## src/rtl/instruction_fetch_unit.sv

```systemverilog
// Instruction fetch FSM: requests a word at pc, holds it in ir until consumed, then pulses the PC update.
// Optional JMP decode in the update cycle is enabled by defining BRANCH_DECODE_EN.
module instruction_fetch_unit (
    input  logic        clk,
    input  logic        reset,
    input  logic        enable,
    input  logic [7:0]  pc,
    output logic        mem_req,
    output logic [7:0]  mem_addr,
    input  logic        mem_ack,
    input  logic [15:0] mem_rdata,
    output logic [15:0] ir,
    output logic        ir_valid,
    input  logic        ir_ready,
    output logic        inc_pc,
    output logic        load_pc,
    output logic [7:0]  load_addr
);

    typedef enum logic [1:0] {IDLE, REQ, ISSUE, UPDATE} state_t;

    localparam logic [3:0] OP_JMP = 4'hC;

    state_t      state, state_nxt;
    logic [15:0] ir_nxt;
    logic        mem_req_nxt, ir_valid_nxt, inc_nxt, is_jmp;

    // pc is only looked at while a request is outstanding
    assign mem_addr = pc;

`ifdef BRANCH_DECODE_EN
    assign is_jmp = (ir[15:12] == OP_JMP);
`else
    assign is_jmp = 1'b0;
`endif

    always_comb begin
        state_nxt = state;
        ir_nxt    = ir;
        case (state)
            IDLE:   if (enable) state_nxt = REQ;
            REQ: begin
                if (mem_ack) begin
                    state_nxt = ISSUE;
                    ir_nxt    = mem_rdata;
                end
            end
            ISSUE:  if (ir_ready) state_nxt = UPDATE;
            UPDATE: state_nxt = enable ? REQ : IDLE;
            default: state_nxt = IDLE;
        endcase
        // outputs are registered: derive them from the state being entered
        mem_req_nxt  = (state_nxt == REQ);
        ir_valid_nxt = (state_nxt == ISSUE);
        inc_nxt      = (state_nxt == UPDATE) && !is_jmp;
    end

    always_ff @(posedge clk) begin
        if (reset) begin
            state    <= IDLE;
            ir       <= 16'h0000;
            mem_req  <= 1'b0;
            ir_valid <= 1'b0;
            inc_pc   <= 1'b0;
        end else begin
            state    <= state_nxt;
            ir       <= ir_nxt;
            mem_req  <= mem_req_nxt;
            ir_valid <= ir_valid_nxt;
            inc_pc   <= inc_nxt;
        end
    end

`ifdef BRANCH_DECODE_EN
    logic       ld_nxt;
    logic [7:0] la_nxt;

    assign ld_nxt = (state_nxt == UPDATE) && is_jmp;
    assign la_nxt = ld_nxt ? ir[7:0] : 8'h00;

    always_ff @(posedge clk) begin
        if (reset) begin
            load_pc   <= 1'b0;
            load_addr <= 8'h00;
        end else begin
            load_pc   <= ld_nxt;
            load_addr <= la_nxt;
        end
    end
`else
    assign load_pc   = 1'b0;
    assign load_addr = 8'h00;
`endif

endmodule

```

## config.mk

```make
export PLATFORM = asap7
export DESIGN_NAME = instruction_fetch_unit
export DESIGN_NICKNAME = d
export VERILOG_FILES = /design/src/rtl/instruction_fetch_unit.sv
export SDC_FILE = /design/constraint.sdc
export NUM_CORES = 1
export LEC_CHECK = 0
export BUFFER_PORTS_ARGS = -buffer_cell BUFx4_ASAP7_75t_R
export CAP_MARGIN = 20
export CELL_PAD_IN_SITES_DETAIL_PLACEMENT = 0
export CELL_PAD_IN_SITES_GLOBAL_PLACEMENT = 1
export CORE_UTILIZATION = 33
export CORNER = BC
export DETAILED_ROUTE_END_ITERATION = 10
export MAX_ROUTING_LAYER = M5
export PLACE_DENSITY = 0.86
export REMOVE_ABC_BUFFERS = 1
export SYNTH_ARGS = -nofsm -noshare
export SYNTH_HDL_FRONTEND = slang
export SYNTH_SLANG_ARGS = --single-unit
```

## constraint.sdc

```tcl
# times in ps, capacitances in fF
create_clock -name clk -period 150 [get_ports clk]
set_input_delay 30 -clock clk [delete_from_list [all_inputs] [get_ports clk]]
set_output_delay 30 -clock clk [all_outputs]
set_load 2 [all_outputs]
```

==> metrics.cfg, run 1 <==
[critical_path]
worstPathMaxFanout=2
crit_path_top_delay_cell=DFFHQNx1
worstSetupPathType=flip-flop to output pin
critical_path_arrival_ps=107
cp-end-kind=output pin
required_ps=120
path_cells=INVx1, BUFx4
slowest_delay_ps=46
cp-start-kind=flip-flop

[final_layout]
syn2layout_area_growth_pct=27.9
fillCellCount=242
fin_nets=196
layout-drive-gt1-share_pct=38.6
instances_no_fill=216
antennaDiodeCount=0
seq_area_um2=6.12
multi_input_area_um2=6.23

[power_and_ir_drop]
powerDensity_nw_per_um2=22500
p_comb_share_pct=25.5
clock_power_share_pct=22.1
power.switching_w=0.000127
p_total_w=0.000453
p_leak_nw=12.2
irDropWorstVdd_mv=4.38
power.share.sequential_pct=52.3
intPower_w=0.000326
p_sw_share_pct=28.1

[floorplan]
die_area_um2=79.3
core_um2=46.3
fp.dieW_um=8.90
initial_utilization_pct=34.0
io_pins=65
fp.dieH_um=8.90
rows=25

[place]
gp_congestion=0.543
place_hpwl_um=241
dpl_worst_slack_ps=16.1
dpl.cell_count=212
io_buffers=39

[synthesis]
avgSynthCellArea_um2=0.117
syn_area_um2=15.7
yosys_warnings=1
ys_ff_latch=21
ys_types=19
synth_seq_area_share_pct=38.9
syn_inst=135

[timing]
period_share_pct=91.1
rsz0062_at_grt=no
drv_slew=0
fmax_mhz=7310
finalClockSkew_ps=2.33
slew_headroom_pct=82.2
fin_ws_ps=13.3
hold_viol_final=0
setup_viol=0
tightestPinTransition_ps=57.1
fin_crit_ps=137

[clock_tree]
cts_tree=built
root_buffer=BUFx2
holdBufCountCts=0
clock_path_buffers=2
clkTransAtPathRegs_ps=26
clk_latency_ps=34
cts_sinks=21
cts_setup_buffers=0
cts_buffers=3
cts_resized=0
htreeDepth=1

[global_routing]
m4_usage_pct=2.89
overflow=0
use_m2_pct=11.4
grt_usage_pct=6.64
busiest_layer=M2
grt_pass1_vias=1152
m3_usage_pct=8.61
grt_max_degree=20
grt_pass1_wl_um=507

[route]
drc=0
drtIter0Drc=14
vias=1145
wl_per_cell_um=1.49
vias_per_cell=5.30
first_pass_iters=3
antenna_left=0
wirelength_um=322

[job]
max_cap_violations=0

[hold_path]
hold_class=primary input to flip-flop

[run_status]
status=finished clean

## Yosys cell counts
master | n | area (um2)
DFFHQNx1 | 21 | 6.12
INVx1 | 21 | 0.919
BUFx2 | 20 | 1.46
NOR2x1 | 17 | 1.49
AND5x1 | 16 | 1.87
AO21x1 | 9 | 0.787
AO21x2 | 8 | 0.816
BUFx3 | 5 | 0.437
AND2x2 | 3 | 0.262
AO32x1 | 2 | 0.233
AOI21x1 | 2 | 0.233
INVx2 | 2 | 0.117
NAND2x1 | 2 | 0.175
OR3x1 | 2 | 0.175
AND4x1 | 1 | 0.102
BUFx12f | 1 | 0.262
BUFx6f | 1 | 0.146
OR2x2 | 1 | 0.0875
TIELOx1 | 1 | 0.0437
## stage by stage
step	cell area (um2)	util [%]	TNS, ps	hold slack, ps
6_report	20.1	43.5	0	10.4
5_1_grt	20.1	43.5	0	9.37
4_1_cts	20.1	43.5	0	10.1
3_5_place_dp	19.8	42.8	0	48.5
3_3_place_gp	19.8	42.8	0	48.5
2_1_floorplan	13.8	-	-469	24.7
## cell type report
cell class                 count  share of cell area (%)
clock buffer                   4                    1.45
inverter                      23                    5.14
multi-input combinational     63                    30.9
tap                           50                    7.25
sequential                    21                    30.4
tie                            9                    1.96
timing repair buffer          46                    22.8
## power groups by stage
stage           logic, W  registers (W)  clock network (W)
4_1_cts         0.000116       0.000237           0.000102
5_1_grt         0.000121       0.000238           0.000107
3_3_place_gp    0.000115       0.000245                  0
3_5_place_dp    0.000116       0.000245                  0
2_1_floorplan  0.0000522       0.000249                  0
6_report        0.000116       0.000237           0.000100
## sequential cells by signal, indices dropped and copies added (netlist names)
| signal | count |
|---|---|
| state | 2 |
| mem_req | 1 |
| ir_valid | 1 |
| ir | 16 |
| inc_pc | 1 |
## routing by layer
metal / up-vias / wire, um
M3: 81 / 125
M6: 0 / 0
M7: - / 0
M4: 34 / 49
M1: 483 / -
M5: 0 / 18
M2: 547 / 129
## kinds of logic after synthesis
family                 after synthesis  synth area share [%]
buffers and inverters               50                  21.2
flip-flops                          21                  38.9
other                                1                 0.278
AND/OR/NAND/NOR                     42                  26.4
AO/OA/AOI/OAI                       21                  13.2
## critical path: cells and delay by family (launching register included)
family	cells	cell delay, ps
DFF	1	46
buffers and inverters	2	26
## path summary, 6_finish.rpt
kind	startpoint	endpoint	slack, ps	cells past startpoint
max	ir[9]	ir[9]	13	2
min	ir_ready	inc_pc	10	2
max reg2reg	state[0]	ir[4]	26	4
min reg2reg	state[1]	inc_pc	49	2
## layout by cell type, fill, tap and decap left out
cell type / instances
AND2x2: 3
AND4x1: 1
AND5x1: 16
AO21x1: 9
AO21x2: 8
AO32x1: 2
AOI21x1: 2
BUFx2: 4
BUFx3: 7
BUFx4: 39
DFFHQNx1: 21
INVx1: 21
INVx2: 2
NAND2x1: 2
NOR2x1: 17
OR2x2: 1
OR3x1: 2
TIELOx1: 9
(Power assumes the default switching activity.)
==> inputs of run 2 (changes only) <==
Settings changed: SETUP_SLACK_MARGIN set to 30.0.
==> run 2 against run 1 <==
Clock skew is 0.15 ps lower. Critical path depth stayed put. Count of clock-buffer cells in the layout stayed put. Largest power group unchanged. Highest routed layer unchanged.
==> metrics.cfg, run 2 (same netlist as run 1, synthesis figures left out) <==
[floorplan]
fp.dieW_um=8.90  ; unchanged
io_pins=65  ; unchanged
die_area_um2=79.3  ; unchanged
initial_utilization_pct=34.0  ; unchanged
rows=25  ; unchanged
fp.dieH_um=8.90  ; unchanged
core_um2=46.3  ; unchanged

[power_and_ir_drop]
intPower_w=0.000349  ; was 0.000326 W
power.switching_w=0.000139  ; was 0.000127 W
power.share.sequential_pct=48.4  ; was 52.3%
p_comb_share_pct=31.0  ; was 25.5%
p_sw_share_pct=28.6  ; was 28.1%
irDropWorstVdd_mv=4.32  ; was 4.38 mV
p_total_w=0.000488  ; was 0.000453 W
clock_power_share_pct=20.7  ; was 22.1%
p_leak_nw=15.9  ; was 12.2 nW
powerDensity_nw_per_um2=21100  ; was 22500 nW/um2

[clock_tree]
clkTransAtPathRegs_ps=27  ; was 26 ps
clk_latency_ps=34  ; about the same
cts_buffers=3  ; unchanged
root_buffer=BUFx2  ; unchanged
clock_path_buffers=2  ; unchanged
cts_sinks=21  ; unchanged
htreeDepth=1  ; unchanged
cts_tree=built  ; unchanged

[hold_path]
min_from=ir_ready  ; unchanged
hold_class=primary input to flip-flop  ; unchanged
holdPathStages=2  ; unchanged
whs_endpoint=inc_pc  ; unchanged

[route]
drtIter0Drc=35  ; was 14
vias_per_cell=5.31  ; was 5.30
wirelength_um=359  ; was 322 um
vias=1253  ; was 1145
drc=0  ; unchanged
antenna_left=0  ; unchanged
wl_per_cell_um=1.52  ; was 1.49 um
first_pass_iters=2  ; was 3

[place]
io_buffers=39  ; unchanged
gp_congestion=0.543  ; unchanged
place_hpwl_um=241  ; unchanged

[critical_path]
r2r_end=ir_valid  ; was ir[4]
crit_path_top_delay_cell=DFFHQNx1  ; unchanged
reg2regPathDepth=4  ; unchanged
required_ps=120  ; about the same
crit_buf_inv=2  ; unchanged
worstPathMaxFanout=2  ; unchanged
worstSetupPathType=flip-flop to output pin  ; unchanged
slowest_delay_ps=44  ; was 46 ps
cp-end-kind=output pin  ; unchanged
crit_family=flip-flops  ; unchanged
cp-start-kind=flip-flop  ; unchanged
r2r_start=state[0]  ; unchanged
critical_path_arrival_ps=103  ; was 107 ps
path_cells=INVx1, BUFx4f  ; was INVx1, BUFx4
ff2ff_setup_slack_ps=22  ; was 26 ps

[final_layout]
mostFrequentLayoutCells=BUFx3 (22), DFFHQNx1 (21), INVx1 (20), BUFx4 (20), BUFx4f (20)  ; was BUFx4 (39), INVx1 (21), DFFHQNx1 (21), NOR2x1 (17), AND5x1 (16)
layout_commonest_cell=BUFx3  ; was BUFx4
antennaDiodeCount=0  ; unchanged
top_regs=ir x16, state x2  ; unchanged
fin_nets=216  ; was 196
postLayoutCoreUtil_pct=50.1  ; was 43.5%
largest_reg_flops=16  ; unchanged
syn2layout_area_growth_pct=47.4  ; was 27.9%
top_register=ir  ; unchanged
layout-drive-gt1-share_pct=47.8  ; was 38.6%

[global_routing]
grt_usage_pct=7.25  ; was 6.64%
grt_max_degree=20  ; unchanged
grt_pass1_wl_um=556  ; was 507 um
grt_pass1_vias=1266  ; was 1152
overflow=0  ; unchanged

[timing]
finalClockSkew_ps=2.18  ; was 2.33 ps
drv_slew=0  ; unchanged
fin_crit_ps=133  ; was 137 ps
period_share_pct=88.9  ; was 91.1%
rsz0062_at_grt=yes  ; was no
tightestPinTransition_ps=58.0  ; was 57.1 ps
setup_viol=0  ; unchanged
hold_viol_final=0  ; unchanged
slew_headroom_pct=81.9  ; was 82.2%
fmax_mhz=7500  ; was 7310 MHz

[run_status]
status=finished clean  ; unchanged

[job]
max_cap_violations=0  ; unchanged

run 2: cell count changes in the layout (fill, tap and decap cells not counted):
| cell | delta |
|---|---|
| BUFx4 | -19 |
| AND2x2 | -1 |
| AND5x1 | -4 |
| AND2x4 | +1 |
| INVx1 | -1 |
| BUFx4f | +20 |
| BUFx6f | +4 |
| BUFx3 | +15 |
| INVx2 | +1 |
| AND5x2 | +4 |
run 2: repair_timing:
item,CTS,global route
cloned,3,0
setup buffers,17,0
gates resized for setup,28,6
pin swaps,8,11
endpoints found under the setup margin,31,39
hold buffers,0,0
run 2: cell type report:
class	instances	area (um2)
Inverter	23	1.05
Timing Repair Buffer	66	6.88
Tie cell	9	0.394
Multi-Input combinational cell	63	6.98
Clock buffer	4	0.292
Sequential cell	21	6.12
Fill cell	243	23.1
Tap cell	50	1.46
run 2: how the worst max path moves through the flow:
| stage | startpoint | depth (start not counted) | end | slack [ps] |
|---|---|---|---|---|
| 5_1_grt | ir[8] | 2 | ir[8] | 13 |
| 2_1_floorplan | state[1] | 3 | ir[0] | -29 |
| 4_1_cts | ir[8] | 2 | ir[8] | 17 |
| 3_5_place_dp | mem_ack | 5 | ir[12] | 16 |
| 3_3_place_gp | mem_ack | 5 | ir[1] | 18 |
| 6_report | ir[8] | 2 | ir[8] | 17 |
run 2: through the flow:
step                      hold slack (ps)  area [um2]  cells  setup WS (ps)  TNS [ps]
final                                10.8        23.2    236           16.7         0
after global routing                 9.47        23.2    236           13.0         0
after CTS                            10.1        22.5    236           16.7         0
after detailed placement             48.5        19.8    212           16.1         0
after global placement               48.5        19.8    212           17.6         0
after floorplan                      24.7        13.8    116          -29.0      -469
run 2: power by group through the flow:
stage | clock [W] | sequential [W] | combinational (W)
after floorplan | 0 | 0.000249 | 0.0000522
after global placement | 0 | 0.000245 | 0.000115
after detailed placement | 0 | 0.000245 | 0.000116
after CTS | 0.000102 | 0.000236 | 0.000145
after global routing | 0.000106 | 0.000237 | 0.000157
final | 0.000101 | 0.000236 | 0.000151
run 2: metal layers:
layer / GRT usage, % / wire [um] / vias to the layer above
M1: - / - / 523
M2: 12.2 / 143 / 599
M3: 10.0 / 141 / 94
M4: 2.89 / 52 / 37
M5: 2.31 / 20 / 0
M6: - / 0 / 0
M7: - / 0 / -
